## config.mk

```make
export PLATFORM = asap7
export DESIGN_NAME = fxp_div_seq
export DESIGN_NICKNAME = d
export VERILOG_FILES = /design/src/rtl/fxp_div_seq_pkg.sv /design/src/rtl/fxp_div_sat.sv /design/src/rtl/fxp_div_seq.sv
export SDC_FILE = /design/constraint.sdc
export NUM_CORES = 1
export LEC_CHECK = 0
export CORE_ASPECT_RATIO = 0.6
export CORE_MARGIN = 1
export CORE_UTILIZATION = 35
export CORNER = BC
export DETAILED_ROUTE_END_ITERATION = 10
export DONT_BUFFER_PORTS = 1
export GPL_ROUTABILITY_DRIVEN = 0
export PLACE_DENSITY = 0.61
export SLEW_MARGIN = 20
export SYNTH_ARGS = -nofsm -noshare
export SYNTH_HDL_FRONTEND = slang
export SYNTH_SLANG_ARGS = --single-unit
```

## constraint.sdc

```tcl
# times in ps, capacitances in fF
create_clock -name clk -period 720 [get_ports clk]
set_input_delay 36 -clock clk [delete_from_list [all_inputs] [get_ports clk]]
set_output_delay 36 -clock clk [all_outputs]
set_load 2 [all_outputs]
```

## src/rtl/fxp_div_seq_pkg.sv

```systemverilog
// Shared definitions for the sequential fixed-point divider: default widths and FSM states.
package fxp_div_seq_pkg;

   localparam int CNN_XLEN  = 16;
   localparam int AUG_FCT_B = 8;

   typedef enum logic [1:0] {
      IDLE = 2'd0,
      CALC = 2'd1,
      DONE = 2'd2
   } state_e;

endpackage

```

## src/rtl/fxp_div_sat.sv

```systemverilog
// Sign restore and saturation of the divider's quotient magnitude; also maps divide-by-zero.
module fxp_div_sat
   import fxp_div_seq_pkg::*;
#(
   parameter int DATA_WID = CNN_XLEN,
   parameter int QM_WID   = CNN_XLEN + AUG_FCT_B
) (
   input  logic [QM_WID-1:0]   qm,
   input  logic                sign,
   input  logic                dbz,
   input  logic                a_neg,
   output logic [DATA_WID-1:0] data,
   output logic                ovf
);

   localparam logic [DATA_WID-1:0] MAX_VAL = {1'b0, {(DATA_WID-1){1'b1}}};
   localparam logic [DATA_WID-1:0] MIN_VAL = {1'b1, {(DATA_WID-1){1'b0}}};
   localparam logic [QM_WID-1:0]   POS_LIM = QM_WID'(MAX_VAL);
   localparam logic [QM_WID-1:0]   NEG_LIM = QM_WID'(MIN_VAL);

   always_comb begin
      data = '0;
      ovf  = 1'b0;
      if (dbz) begin
         data = a_neg ? MIN_VAL : MAX_VAL;
      end else if (sign) begin
         // |min| is one larger than max, so the negative limit is inclusive of 2^(W-1)
         if (qm > NEG_LIM) begin
            data = MIN_VAL;
            ovf  = 1'b1;
         end else begin
            data = '0 - qm[DATA_WID-1:0];
         end
      end else begin
         if (qm > POS_LIM) begin
            data = MAX_VAL;
            ovf  = 1'b1;
         end else begin
            data = qm[DATA_WID-1:0];
         end
      end
   end

endmodule

```

## src/rtl/fxp_div_seq.sv

```systemverilog
// Sequential signed fixed-point divider: Q = (A << FRAC_B) / B, radix-2 restoring on magnitudes.
module fxp_div_seq
   import fxp_div_seq_pkg::*;
#(
   parameter int DATA_WID = CNN_XLEN,
   parameter int FRAC_B   = AUG_FCT_B
) (
   input  logic                clk,
   input  logic                reset,
   input  logic                in_valid,
   output logic                in_ready,
   input  logic [DATA_WID-1:0] A,
   input  logic [DATA_WID-1:0] B,
   output logic                out_valid,
   input  logic                out_ready,
   output logic [DATA_WID-1:0] data_out,
   output logic                ovf,
   output logic                dbz
);

   localparam int ITER  = DATA_WID + FRAC_B;
   localparam int CNT_W = $clog2(ITER);

   state_e              state_q, state_d;
   logic [CNT_W-1:0]    cnt_q, cnt_d;
   logic [DATA_WID-1:0] rem_q, rem_d;
   logic [DATA_WID:0]   bm_q, bm_d;
   logic [ITER-1:0]     dq_q, dq_d;
   logic                sign_q, sign_d;
   logic                dbz_q, dbz_d;
   logic                a_neg_q, a_neg_d;

   logic signed [DATA_WID:0] a_ext, b_ext;
   logic [DATA_WID:0]        abs_a, abs_b;
   logic [DATA_WID:0]        rem_sh;
   logic                     accept;

   assign in_ready  = (state_q == IDLE) && reset;
   assign out_valid = (state_q == DONE);
   assign accept    = in_valid && in_ready;

   always_comb begin
      a_ext  = {A[DATA_WID-1], A};
      b_ext  = {B[DATA_WID-1], B};
      abs_a  = a_ext[DATA_WID] ? -a_ext : a_ext;
      abs_b  = b_ext[DATA_WID] ? -b_ext : b_ext;
      rem_sh = {rem_q, dq_q[ITER-1]};

      state_d = state_q;
      cnt_d   = cnt_q;
      rem_d   = rem_q;
      bm_d    = bm_q;
      dq_d    = dq_q;
      sign_d  = sign_q;
      dbz_d   = dbz_q;
      a_neg_d = a_neg_q;

      case (state_q)
         IDLE: begin
            if (accept) begin
               bm_d    = abs_b;
               // |A| never exceeds 2^(W-1), so |A|<<FRAC_B fits the ITER-bit shift register
               dq_d    = ITER'({abs_a, {FRAC_B{1'b0}}});
               rem_d   = '0;
               sign_d  = A[DATA_WID-1] ^ B[DATA_WID-1];
               a_neg_d = A[DATA_WID-1];
               dbz_d   = (B == '0);
               cnt_d   = CNT_W'(ITER - 1);
               state_d = (B == '0) ? DONE : CALC;
            end
         end
         CALC: begin
            // dq holds the unconsumed dividend bits on top and quotient bits shifting in below
            if (rem_sh >= bm_q) begin
               rem_d = DATA_WID'(rem_sh - bm_q);
               dq_d  = {dq_q[ITER-2:0], 1'b1};
            end else begin
               rem_d = rem_sh[DATA_WID-1:0];
               dq_d  = {dq_q[ITER-2:0], 1'b0};
            end
            cnt_d = cnt_q - 1'b1;
            if (cnt_q == '0) begin
               state_d = DONE;
            end
         end
         DONE: begin
            if (out_ready) begin
               state_d = IDLE;
            end
         end
         default: state_d = IDLE;
      endcase
   end

   always_ff @(posedge clk) begin
      if (!reset) begin
         state_q <= IDLE;
         cnt_q   <= '0;
         rem_q   <= '0;
         bm_q    <= '0;
         dq_q    <= '0;
         sign_q  <= 1'b0;
         dbz_q   <= 1'b0;
         a_neg_q <= 1'b0;
      end else begin
         state_q <= state_d;
         cnt_q   <= cnt_d;
         rem_q   <= rem_d;
         bm_q    <= bm_d;
         dq_q    <= dq_d;
         sign_q  <= sign_d;
         dbz_q   <= dbz_d;
         a_neg_q <= a_neg_d;
      end
   end

   assign dbz = dbz_q;

   fxp_div_sat #(
      .DATA_WID (DATA_WID),
      .QM_WID   (ITER)
   ) u_sat (
      .qm    (dq_q),
      .sign  (sign_q),
      .dbz   (dbz_q),
      .a_neg (a_neg_q),
      .data  (data_out),
      .ovf   (ovf)
   );

endmodule

```

* Word-level counts from Yosys, hierarchy flattened
Index checks and enable logic that the tools add are counted.
Storage, ports and cells: register bits after elaboration 67, latch bits 0, bits in writable memories 0, bits in read-only memories 0, output and inout port bits 20, memories kept 0
Operators by class: add/subtract/negate cells 5, multipliers 0, divide/modulo/power cells 0, $lt $le $gt $ge 3, equal/unequal tests 5, shift operators 0, muxes and demuxes 24, bitwise logic cells 1, reductions and logical operators 9
Operators by type and width (count):
- 16-bit 2-to-1 mux | 8
- 24-bit case mux with 2 select lines | 1
- 16-bit case mux with 2 select lines | 1
- 24-bit by 15-bit greater-than comparator with 1-bit output, second input constant | 1
- 24-bit by 16-bit greater-than comparator with 1-bit output, second input constant | 1
- 24-bit 2-to-1 mux | 1
- 17-bit greater-or-equal comparator | 1
- 17-bit 2-to-1 mux | 1
- 16-bit negator with 17-bit output | 1
- 16-bit logical NOT | 1
- 16-bit negator | 1
- 1-bit by 16-bit subtractor with 16-bit output, first input constant | 1
- 16-bit subtractor | 1
- 5-bit case mux with 2 select lines | 1
- 2-bit 2-to-1 mux | 4
- 2-bit case mux with 3 select lines | 1
- 5-bit logical NOT | 1
- 1-bit 2-to-1 mux | 5
- 5-bit 2-to-1 mux | 1
- 5-bit by 1-bit subtractor with 5-bit output, second input constant | 1
- 2-bit inequality test, second input constant | 2
- 2-bit AND reduction | 2
- 3-bit AND reduction | 1
- 2-bit by 1-bit == test with 1-bit output, second input constant | 1
- other kinds (6) | 7

* Logic depth before layout (Yosys ltp)
Gate-level depths: netlist of run 1.
depth in word-level cells 5, depth in mapped cells 11, mapped depth without buffers 10

* Modules after synthesis
From an unflattened synthesis of run 1, not the netlist that was laid out.
Unflattened totals: cells, all modules 641, area, all modules 77.128 um2
By module, submodules not included:
- fxp_div_seq | times used 1, cells an instance 529, area an instance 65.945 um2, seq. area each 19.246 um2
- fxp_div_sat | times used 1, cells an instance 112, area an instance 11.183 um2, seq. area each 0.000 um2

* Worst setup path after synthesis of run 1
Ideal clock, no wire load.
path kind reg-to-output, start point reg dq_q[3], end point out data_out[0], arrival time 259.3 ps, data required time 684.0 ps, slack 424.7 ps, stages on the path, launching flop included 11, path buffers 2, path through DFFHQNx1 > AND5x2 > AND5x2 > AND4x1 > OA21x2 > BUFx4f > NAND2x2 > BUFx2 > OA21x2 > AO21x1 > AOI21x1
On the way: word-level cells in the longest chain between the ends 4, elaborated cells between the ends (all ways) 6, classes of those cells order compare (2); mux (4)
RTL lines:
- start, declared | line fxp_div_seq.sv:28 | logic [ITER-1:0] dq_q, dq_d;
- start signal, assigned | line fxp_div_seq.sv:110 | dq_q <= dq_d;
- 24-bit by 15-bit greater-than comparator with 1-bit output or 24-bit by 16-bit greater-than comparator with 1-bit output (tied branches) | line fxp_div_sat.sv:35, fxp_div_sat.sv:28
- 16-bit 2-to-1 mux (on tied branches) | line fxp_div_sat.sv:35, fxp_div_sat.sv:28
- 16-bit 2-to-1 mux (*) | line fxp_div_sat.sv:26 | end else if (sign) begin
- 16-bit 2-to-1 mux (*) | line fxp_div_sat.sv:24 | if (dbz) begin
- end, declared | line fxp_div_seq.sv:16 | output logic [DATA_WID-1:0] data_out,
Mark *: on every way between the ends. The rest lies on a longest branch, timed or not.

* Worst setup path in the final report of run 1
start point reg dq_q[0], end point out data_out[13]
On the way: word-level cells in the longest chain between the ends 4, elaborated cells between the ends (all ways) 7, classes of those cells add/sub (1); order compare (2); mux (4)
RTL lines:
- 24-bit by 15-bit greater-than comparator with 1-bit output (tied with other cells) | line fxp_div_sat.sv:35 | if (qm > POS_LIM) begin
- 16-bit 2-to-1 mux (on tied branches) | line fxp_div_sat.sv:35, fxp_div_sat.sv:28
- 16-bit 2-to-1 mux (*) | line fxp_div_sat.sv:26
- 16-bit 2-to-1 mux (*) | line fxp_div_sat.sv:24
Marked as above.

==> flow_summary.yaml, run 1 <==
sta:
  rsz0062_at_grt: "no"
  tns_ps: 0
  clock.fmax_ghz: 2.72
  hold_slack_ps: 2.07
  skew_ps: 3.10
  max_slew_margin_pct: 29.2
  hold_violations: 0
  maxSlewViolCount: 0
  setup_violations: 0
  layout_min_cycle_time_ps: 368
  worst_pin_slew_ps: 226
  finalCritPeriodShare_pct: 51.1
yosys:
  synth_cells: 634
  post_synth_num_cell_types: 46
  synth_top_area_cell: "DFFHQNx1"
  synth_area_leaders: "DFFHQNx1, XNOR2x2, OA21x2"
  synth-seq-area-share_pct: 24.4
  ys.flop_type: "DFFHQNx1"
  synth.ff_latch_count: 66
  synth_fp_nets: 671
  yosysMostFrequentCell: "DFFHQNx1"
  synthArstFlopShare_pct: 0
  syn_area_um2: 78.9
  ys_warn_count: 1
  synth_common_cells: "DFFHQNx1, XNOR2x2, OR3x1"
  syn_area_per_cell_um2: 0.124
  yosys.area.top_type_share_pct: 24.4
route:
  wire_per_inst_um: 2.43
  wl_m3_um: 720
  vias: 5890
  m4_length_um: 190
  drtIter0Drc: 157
  ant_nets: 0
  drt_pass1_iterations: 4
  drc_errors: 0
  vias_per_cell: 8.21
  wl_mm: 1.74
  drt-m2-wl_um: 781
cts:
  cts_setup_buffers: 0
  cts_root_buf: "BUFx4"
  cts_repair_resize_count: 0
  cts_buffers: 9
  h-tree-depth: 3
  insertion_delay_ps: 48
  clockBufferDepth: 2
  clk_pin_slew_ps: 18
  clock-sinks: 66
  cts_hold_buf: 20
  cts_tree: "built"
die:
  ios: 56
  die_w_um: 21.4
  num_rows: 42
  fp.coreArea_um2: 219
  die-height_um: 13.6
  die_area_um2: 291
  start_util_pct: 36.0
final_layout:
  syn2layout_area_growth_pct: 3.84
  fin_util_pct: 37.4
  nets: 665
  antennaDiodeCount: 0
  drive_gt1_share_pct: 40.9
  stdcell_count: 717
job:
  max-cap-violations: 0
pwr:
  finalPower_mw: 0.540
  vdd.ir_drop.worst_v: 0.00169
  p_per_area_nw_per_um2: 6590
  p_leak_nw: 56.3
min_path:
  hp-start: "A[15]"
  hp-class: "in -> reg"
status:
  status: "completed"
worst_setup_path:
  crit_path_start: "dq_q[0]"
  path_class: "reg -> out"
  critPathArrivalTime_ps: 332
  critPathCaptureType: "output port"
  critPathRequiredTime_ps: 684
  crit_fanout: 15
  r2r-start: "state_q[0]"
  setup.worst_path.start_class: "register"
place:
  io_buffers: 0
  place_inst: 681
  dp_hpwl_mm: 1.28
global_route:
  globalRouteTotalUtil_pct: 7.44
  grt_pass1_vias: 5408
  grt-ovfl-total: 0
  grt_max_degree: 39
  grt_pass1_wl_mm: 2.76
==> critical path: stages (launching register included) <==
cell	delay [ps]
DFFHQNx1	62
AND5x2	36
AND5x2	37
AND4x1	27
OA21x2	29
NAND2x2	23
OR3x1	25
OA211x2	27
NOR2x1	12
==> path summary, 6_finish.rpt <==
check | cells after the start | to | slack (ps)
max | 8 | data_out[13] | 352
min | 3 | a_neg_q | 2
max reg2reg | 6 | cnt_q[2] | 399
min reg2reg | 1 | dq_q[9] | 50
==> power breakdown <==
part           internal, mW  leakage [nW]  total, mW  switching [mW]
registers             0.154          10.8      0.171          0.0168
logic                 0.130          44.0      0.255           0.124
clock network        0.0601          1.53      0.114          0.0540
total                 0.345          56.3      0.540           0.195
==> placed cells by master, fill, tap and decap left out, types with 6 or more instances in the layout <==
cell type and instances:
AO21x1 42, MAJx2 7, OA21x2 45, OR4x1 8
XNOR2x2 59, OA211x2 31, AND3x1 24, BUFx2 20
AND4x1 6, NOR2x1 31, NAND2x1 19, XOR2x2 6
INVx1 39, AO32x1 17, AOI21x1 18, BUFx4 9
AND2x2 46, OR3x1 52, OAI21x1 31, DFFHQNx1 66
==> metrics by stage <==
step	instance area, µm²	setup WS [ps]
floorplan	78.9	425
global placement	78.4	397
detailed placement	78.6	396
CTS	82.0	353
global route	82.0	341
finish	82.0	352
==> layer usage <==
layer	global-route usage [%]	vias to the layer above	share of wire (%)
M5	1.43	0	2.8
M4	2.97	56	11
M3	12.7	366	41
M7	0	-	0
M6	0	0	0
M2	19.2	3203	45
M1	-	2265	-
==> layout make-up <==
cell class / count / area, µm²
Clock buffer: 14 / 1.74
Sequential cell: 66 / 19.2
Tap cell: 84 / 2.45
Multi-Input combinational cell: 490 / 54.9
Timing Repair Buffer: 22 / 1.75
Inverter: 39 / 1.71
Fill cell: 1007 / 137
Clock inverter: 2 / 0.175
==> cell families (layout without fill, tap and decap cells) <==
logic type      Yosys count  after routing  synth area share, %
simple gates            210            210                 24.9
compound gates          207            207                 30.0
buf+inv                  78             77                 6.06
flops                    66             66                 24.4
xor+xnor                 65             65                 13.2
fa+ha+maj                 8              8                 1.42
==> flip-flops by register name, summed over array words and instances, names as in the netlist <==
register,count
dbz,1
sign_q,1
a_neg_q,1
cnt_q,5
dq_q,24
bm_q,16
rem_q,16
state_q,2
Note: power is estimated with default switching activity, not from simulation.
==> inputs of run 2 (changes only) <==
==> constraint.sdc (replaced) <==
# times in ps, capacitances in fF
create_clock -name clk -period 340 [get_ports clk]
set_input_delay 17 -clock clk [delete_from_list [all_inputs] [get_ports clk]]
set_output_delay 17 -clock clk [all_outputs]
set_load 2 [all_outputs]
==> run 2 against run 1 <==
  * Non-clock buffer count increased by 62
  * Sequential power rose by 110%
  * Core utilization up 2.4 points
  * Largest power group unchanged
  * Final area rose by 6.4%
  * Clock power grew to 2.6 times the previous value
  * Via count grew 6.5%
  * Clock-buffer cell count rose by 1
  * Clock skew is 0.12 ps higher
  * Register-to-register slack got worse by 350 ps
  * Worst hold slack worse by 1.0 ps
==> flow_summary.yaml, run 2 (synthesis results as in run 1) <==
place:
  dp_slack_ps: 46.9
  dp_hpwl_mm: 1.27
  io_buffers: 0
sta:
  finalCritPeriodShare_pct: 95.8
  maxSlewViolCount: 0
  max_slew_margin_pct: 60.9
  setup_violations: 0
  clock.fmax_ghz: 3.07
  tns_ps: 0
  worst_pin_slew_ps: 125
  layout_min_cycle_time_ps: 326
  rsz0062_at_grt: "no"
  hold_violations: 0
  skew_ps: 3.22
  hold_slack_ps: 1.07
  layout_setup_ws_ps: 14.4
pwr:
  netSwitchingFraction_pct: 34.6
  p_int_mw: 0.798
  p_leak_nw: 61.0
  p_per_area_nw_per_um2: 14000
  vdd.ir_drop.worst_v: 0.00443
  clock_power_share_pct: 24.2
  combPwrFrac_pct: 46.3
  power.switching_mw: 0.422
  p_seq_share_pct: 29.5
cts:
  h-tree-depth: 3
  insertion_delay_ps: 48
  cts_tree: "built"
  clockBufferDepth: 2
  cts_root_buf: "BUFx4"
  clock-sinks: 66
  cts_buffers: 9
  clk_pin_slew_ps: 17
final_layout:
  largest_register_ffs: 24
  nets: 727
  layout_common_cells: "BUFx2, DFFHQNx1, XNOR2x2"
  regMostFlops: "dq_q"
  drive_gt1_share_pct: 46.9
  fillCellCount: 1029
  reg.largest.list: "dq_q (24), bm_q (16), rem_q (16)"
  syn2layout_area_growth_pct: 10.5
  multi_input_area_um2: 54.9
  fin_util_pct: 39.8
  seqCellArea_um2: 19.3
  final_common_cell: "BUFx2"
  antennaDiodeCount: 0
worst_setup_path:
  crit_path_start: "dq_q[3]"
  critPathCaptureType: "output port"
  path_class: "reg -> out"
  setup.worst_path.start_class: "register"
  cp-endpoint: "data_out[14]"
  critPathMaxStageDelay_ps: 50
  critPathArrivalTime_ps: 309
  r2r_cells: 9
  r2r-start: "rem_q[12]"
  crit_chain: "AND5x2, AND5x2, AND4x1, OA21x2, NAND2x2, OR3x1, OA211x2, NOR2x1"
  r2r_slack_ps: 46
  crit_fanout: 15
  crit_top_cell: "AND5x2"
  worst_path_max_delay_cell: "DFFHQNx2"
  r2r-end: "rem_q[0]"
  critPathRequiredTime_ps: 323
route:
  wire_per_inst_um: 2.33
  vias_per_cell: 8.05
  wl_mm: 1.82
  drt_pass1_iterations: 4
  vias: 6270
  drc_errors: 0
  ant_nets: 0
  drtIter0Drc: 172
die:
  die_w_um: 21.4
  fp.coreArea_um2: 219
  num_rows: 42
  die-height_um: 13.6
  ios: 56
  die_area_um2: 291
  start_util_pct: 36.0
status:
  status: "completed"
min_path:
  hp-start: "in_valid"
  hp-class: "in -> reg"
global_route:
  grt_max_degree: 39
  grt_pass1_wl_mm: 2.78
  globalRouteTotalUtil_pct: 7.49
  grt_pass1_vias: 5476
  grt-ovfl-total: 0
job:
  max-cap-violations: 0
run 2: cell types whose count changed in the layout (fill, tap and decap cells not counted), sizes merged:
cell / change
BUF: +63
INV: -1
run 2: what timing repair did:
action,CTS,global route
hold endpoints to repair,41,6
hold buffers,60,6
setup buffers,0,9
pin swaps,0,1
endpoints found under the setup margin,5,6
resized for setup,3,2
run 2: worst min path at each step:
stage / to / cells after the start
6_report: bm_q[14] / 3
5_1_grt: sign_q / 3
4_1_cts: dq_q[13] / 4
3_5_place_dp: bm_q[0] / 1
3_3_place_gp: bm_q[0] / 1
2_1_floorplan: bm_q[0] / 1
run 2: per-layer routing:
layer / wire, µm / GRT usage (%)
M7: 0 / 0
M6: 0 / 0
M5: 51 / 1.45
M4: 205 / 2.69
M3: 763 / 13.0
M2: 796 / 19.3
run 2: layout make-up:
cell class / instances / share of cell area, %
Clock inverter: 1 / 0.0836
Tap cell: 84 / 2.81
Clock buffer: 15 / 2.67
Timing Repair Buffer: 84 / 7.39
Sequential cell: 66 / 22.1
Multi-Input combinational cell: 490 / 62.9
Inverter: 39 / 1.96
run 2: worst max-delay path: cells and delay by family, from the launching register on:
family           cells  cell delay, ps
AO/OA/AOI/OAI        2              51
flip-flops           1              50
AND/OR/NAND/NOR      6             156
run 2: power groups by stage:
stage,logic (mW),clock network (mW),registers (mW)
floorplan,0.503,0,0.361
global placement,0.524,0,0.370
detailed placement,0.528,0,0.371
CTS,0.554,0.297,0.360
global route,0.586,0.306,0.361
finish,0.565,0.295,0.360
run 2: stage by stage:
step                      std cells  cell area (µm²)  power, mW
final                           779             87.2       1.22
after CTS                       764             86.0       1.21
after global placement          688             79.1      0.894
after detailed placement        688             79.1      0.898
after global routing            779             87.2       1.25
after floorplan                 634             78.9      0.864
==> inputs of run 3 (changes only) <==
--- a/config.mk
+++ b/config.mk
@@ -12,7 +12,6 @@
 export DETAILED_ROUTE_END_ITERATION = 10
 export DONT_BUFFER_PORTS = 1
 export GPL_ROUTABILITY_DRIVEN = 0
-export PLACE_DENSITY = 0.61
 export SLEW_MARGIN = 20
 export SYNTH_ARGS = -nofsm -noshare
 export SYNTH_HDL_FRONTEND = slang
==> constraint.sdc (replaced) <==
# times in ps, capacitances in fF
create_clock -name clk -period 420 [get_ports clk]
set_input_delay 21 -clock clk [delete_from_list [all_inputs] [get_ports clk]]
set_output_delay 21 -clock clk [all_outputs]
set_load 2 [all_outputs]
==> run 3 against run 2 <==
  * Clock-buffer cell count decreased by 2
  * Core utilization is 1.1 points lower
  * Clock power shrank 28%
  * Clock skew increased by 0.46 ps
  * Critical endpoint unchanged
  * Largest cell class unchanged
  * Highest routed layer unchanged
==> flow_summary.yaml, run 3 (synthesis results as in run 1) <==
final_layout:
  reg.largest.list: "dq_q (24), bm_q (16), rem_q (16)"
  fillCellCount: 1073
  regMostFlops: "dq_q"
  largest_register_ffs: 24
  final_common_cell: "DFFHQNx1"
  antennaDiodeCount: 0
  syn2layout_area_growth_pct: 7.56
  nets: 704
  layout_common_cells: "DFFHQNx1, XNOR2x2, BUFx2"
  drive_gt1_share_pct: 44.3
route:
  drt_pass1_iterations: 4
  drtIter0Drc: 151
  wl_mm: 1.82
  ant_nets: 0
  drc_errors: 0
  vias_per_cell: 8.19
  wire_per_inst_um: 2.41
  vias: 6189
place:
  dp_slack_ps: 117
  io_buffers: 0
  dp_hpwl_mm: 1.30
worst_setup_path:
  crit_fanout: 15
  setup.worst_path.start_class: "register"
  critPathCaptureType: "output port"
  critPathRequiredTime_ps: 399
  critPathMaxStageDelay_ps: 59
  crit_chain: "AND5x2, AND5x2, AND4x1, OA21x2, NAND2x2, OR3x1, OA211x2, NOR2x1"
  path_class: "reg -> out"
  critPathArrivalTime_ps: 327
  worst_path_max_delay_cell: "DFFHQNx1"
  crit_top_cell: "AND5x2"
sta:
  layout_setup_ws_ps: 72.3
  maxSlewViolCount: 0
  hold_violations: 0
  finalCritPeriodShare_pct: 82.8
  skew_ps: 3.68
  setup_violations: 0
  worst_pin_slew_ps: 228
  max_slew_margin_pct: 28.7
  tns_ps: 0
  layout_min_cycle_time_ps: 348
  rsz0062_at_grt: "no"
  clock.fmax_ghz: 2.88
cts:
  clk_pin_slew_ps: 22
  cts_tree: "built"
  clock-sinks: 66
  cts_buffers: 9
  h-tree-depth: 3
  cts_setup_buffers: 0
  clockBufferDepth: 2
  insertion_delay_ps: 49
  cts_root_buf: "BUFx4"
die:
  start_util_pct: 36.0
  die_area_um2: 291
  die-height_um: 13.6
  ios: 56
  die_w_um: 21.4
  num_rows: 42
  fp.coreArea_um2: 219
pwr:
  p_per_area_nw_per_um2: 11200
  p_leak_nw: 58.3
  vdd.ir_drop.worst_v: 0.00280
global_route:
  globalRouteTotalUtil_pct: 7.71
  grt_use_m3_pct: 13.5
  grt-ovfl-total: 0
  gr-usage-m2_pct: 19.5
  grt_pass1_vias: 5508
  top_usage_layer: "M2"
  grt_pass1_wl_mm: 2.84
  grt_max_degree: 39
  m4_usage_pct: 2.85
status:
  status: "completed"
min_path:
  hp-class: "in -> reg"
job:
  max-cap-violations: 0
## run 3: metrics by stage
stage / std cells / utilization [%] / hold WS, ps / cell area (µm²) / power, mW
final: 756 / 38.7 / 1.45 / 84.9 / 0.949
after global routing: 756 / 38.7 / 0.192 / 84.9 / 0.977
after CTS: 754 / 38.7 / 0.380 / 84.7 / 0.949
after detailed placement: 682 / 35.8 / 25.6 / 78.6 / 0.724
after global placement: 682 / 35.8 / 25.2 / 78.6 / 0.721
after floorplan: 634 / - / 24.6 / 78.9 / 0.700
## run 3: per-layer routing
metal / part of all wire (%) / routed length, µm
M2: 44 / 811
M3: 41 / 756
M4: 11 / 207
M5: 2.6 / 48
M6: 0 / 0
M7: 0 / 0
## run 3: worst paths after layout
kind                               start           end  slack (ps)  cells after the start
worst max-delay path             dq_q[0]  data_out[14]          72                      8
worst min-delay path                A[4]      dq_q[12]           1                      4
worst max register to register  bm_q[12]      rem_q[0]         116                      9
worst min register to register   dq_q[9]       dq_q[9]          47                      1
## run 3: worst max-delay path: cells and delay by family (launching register included)
kind,cells,cell delay [ps]
simple gates,6,158
flops,1,59
compound gates,2,57
## run 3: cell type report
class / count / area (µm²) / share of cell area (%)
clock buffer: 13 / 1.78 / 2.10
clock inverter: 3 / 0.321 / 0.378
inverter: 39 / 1.71 / 2.01
multi-input combinational: 490 / 54.9 / 64.7
sequential: 66 / 19.2 / 22.7
tap: 84 / 2.45 / 2.89
timing repair buffer: 61 / 4.49 / 5.29
## run 3: report_power, final
part	switching, mW	internal, mW	leakage (nW)
clock network	0.0995	0.113	1.76
logic	0.217	0.226	45.7
registers	0.0289	0.264	10.8
total	0.345	0.604	58.3
## run 3: what timing repair did
action,CTS,global route
hold buffers,56,2
hold endpoints to repair,40,2
resized for setup,0,0
endpoints found under the setup margin,0,0
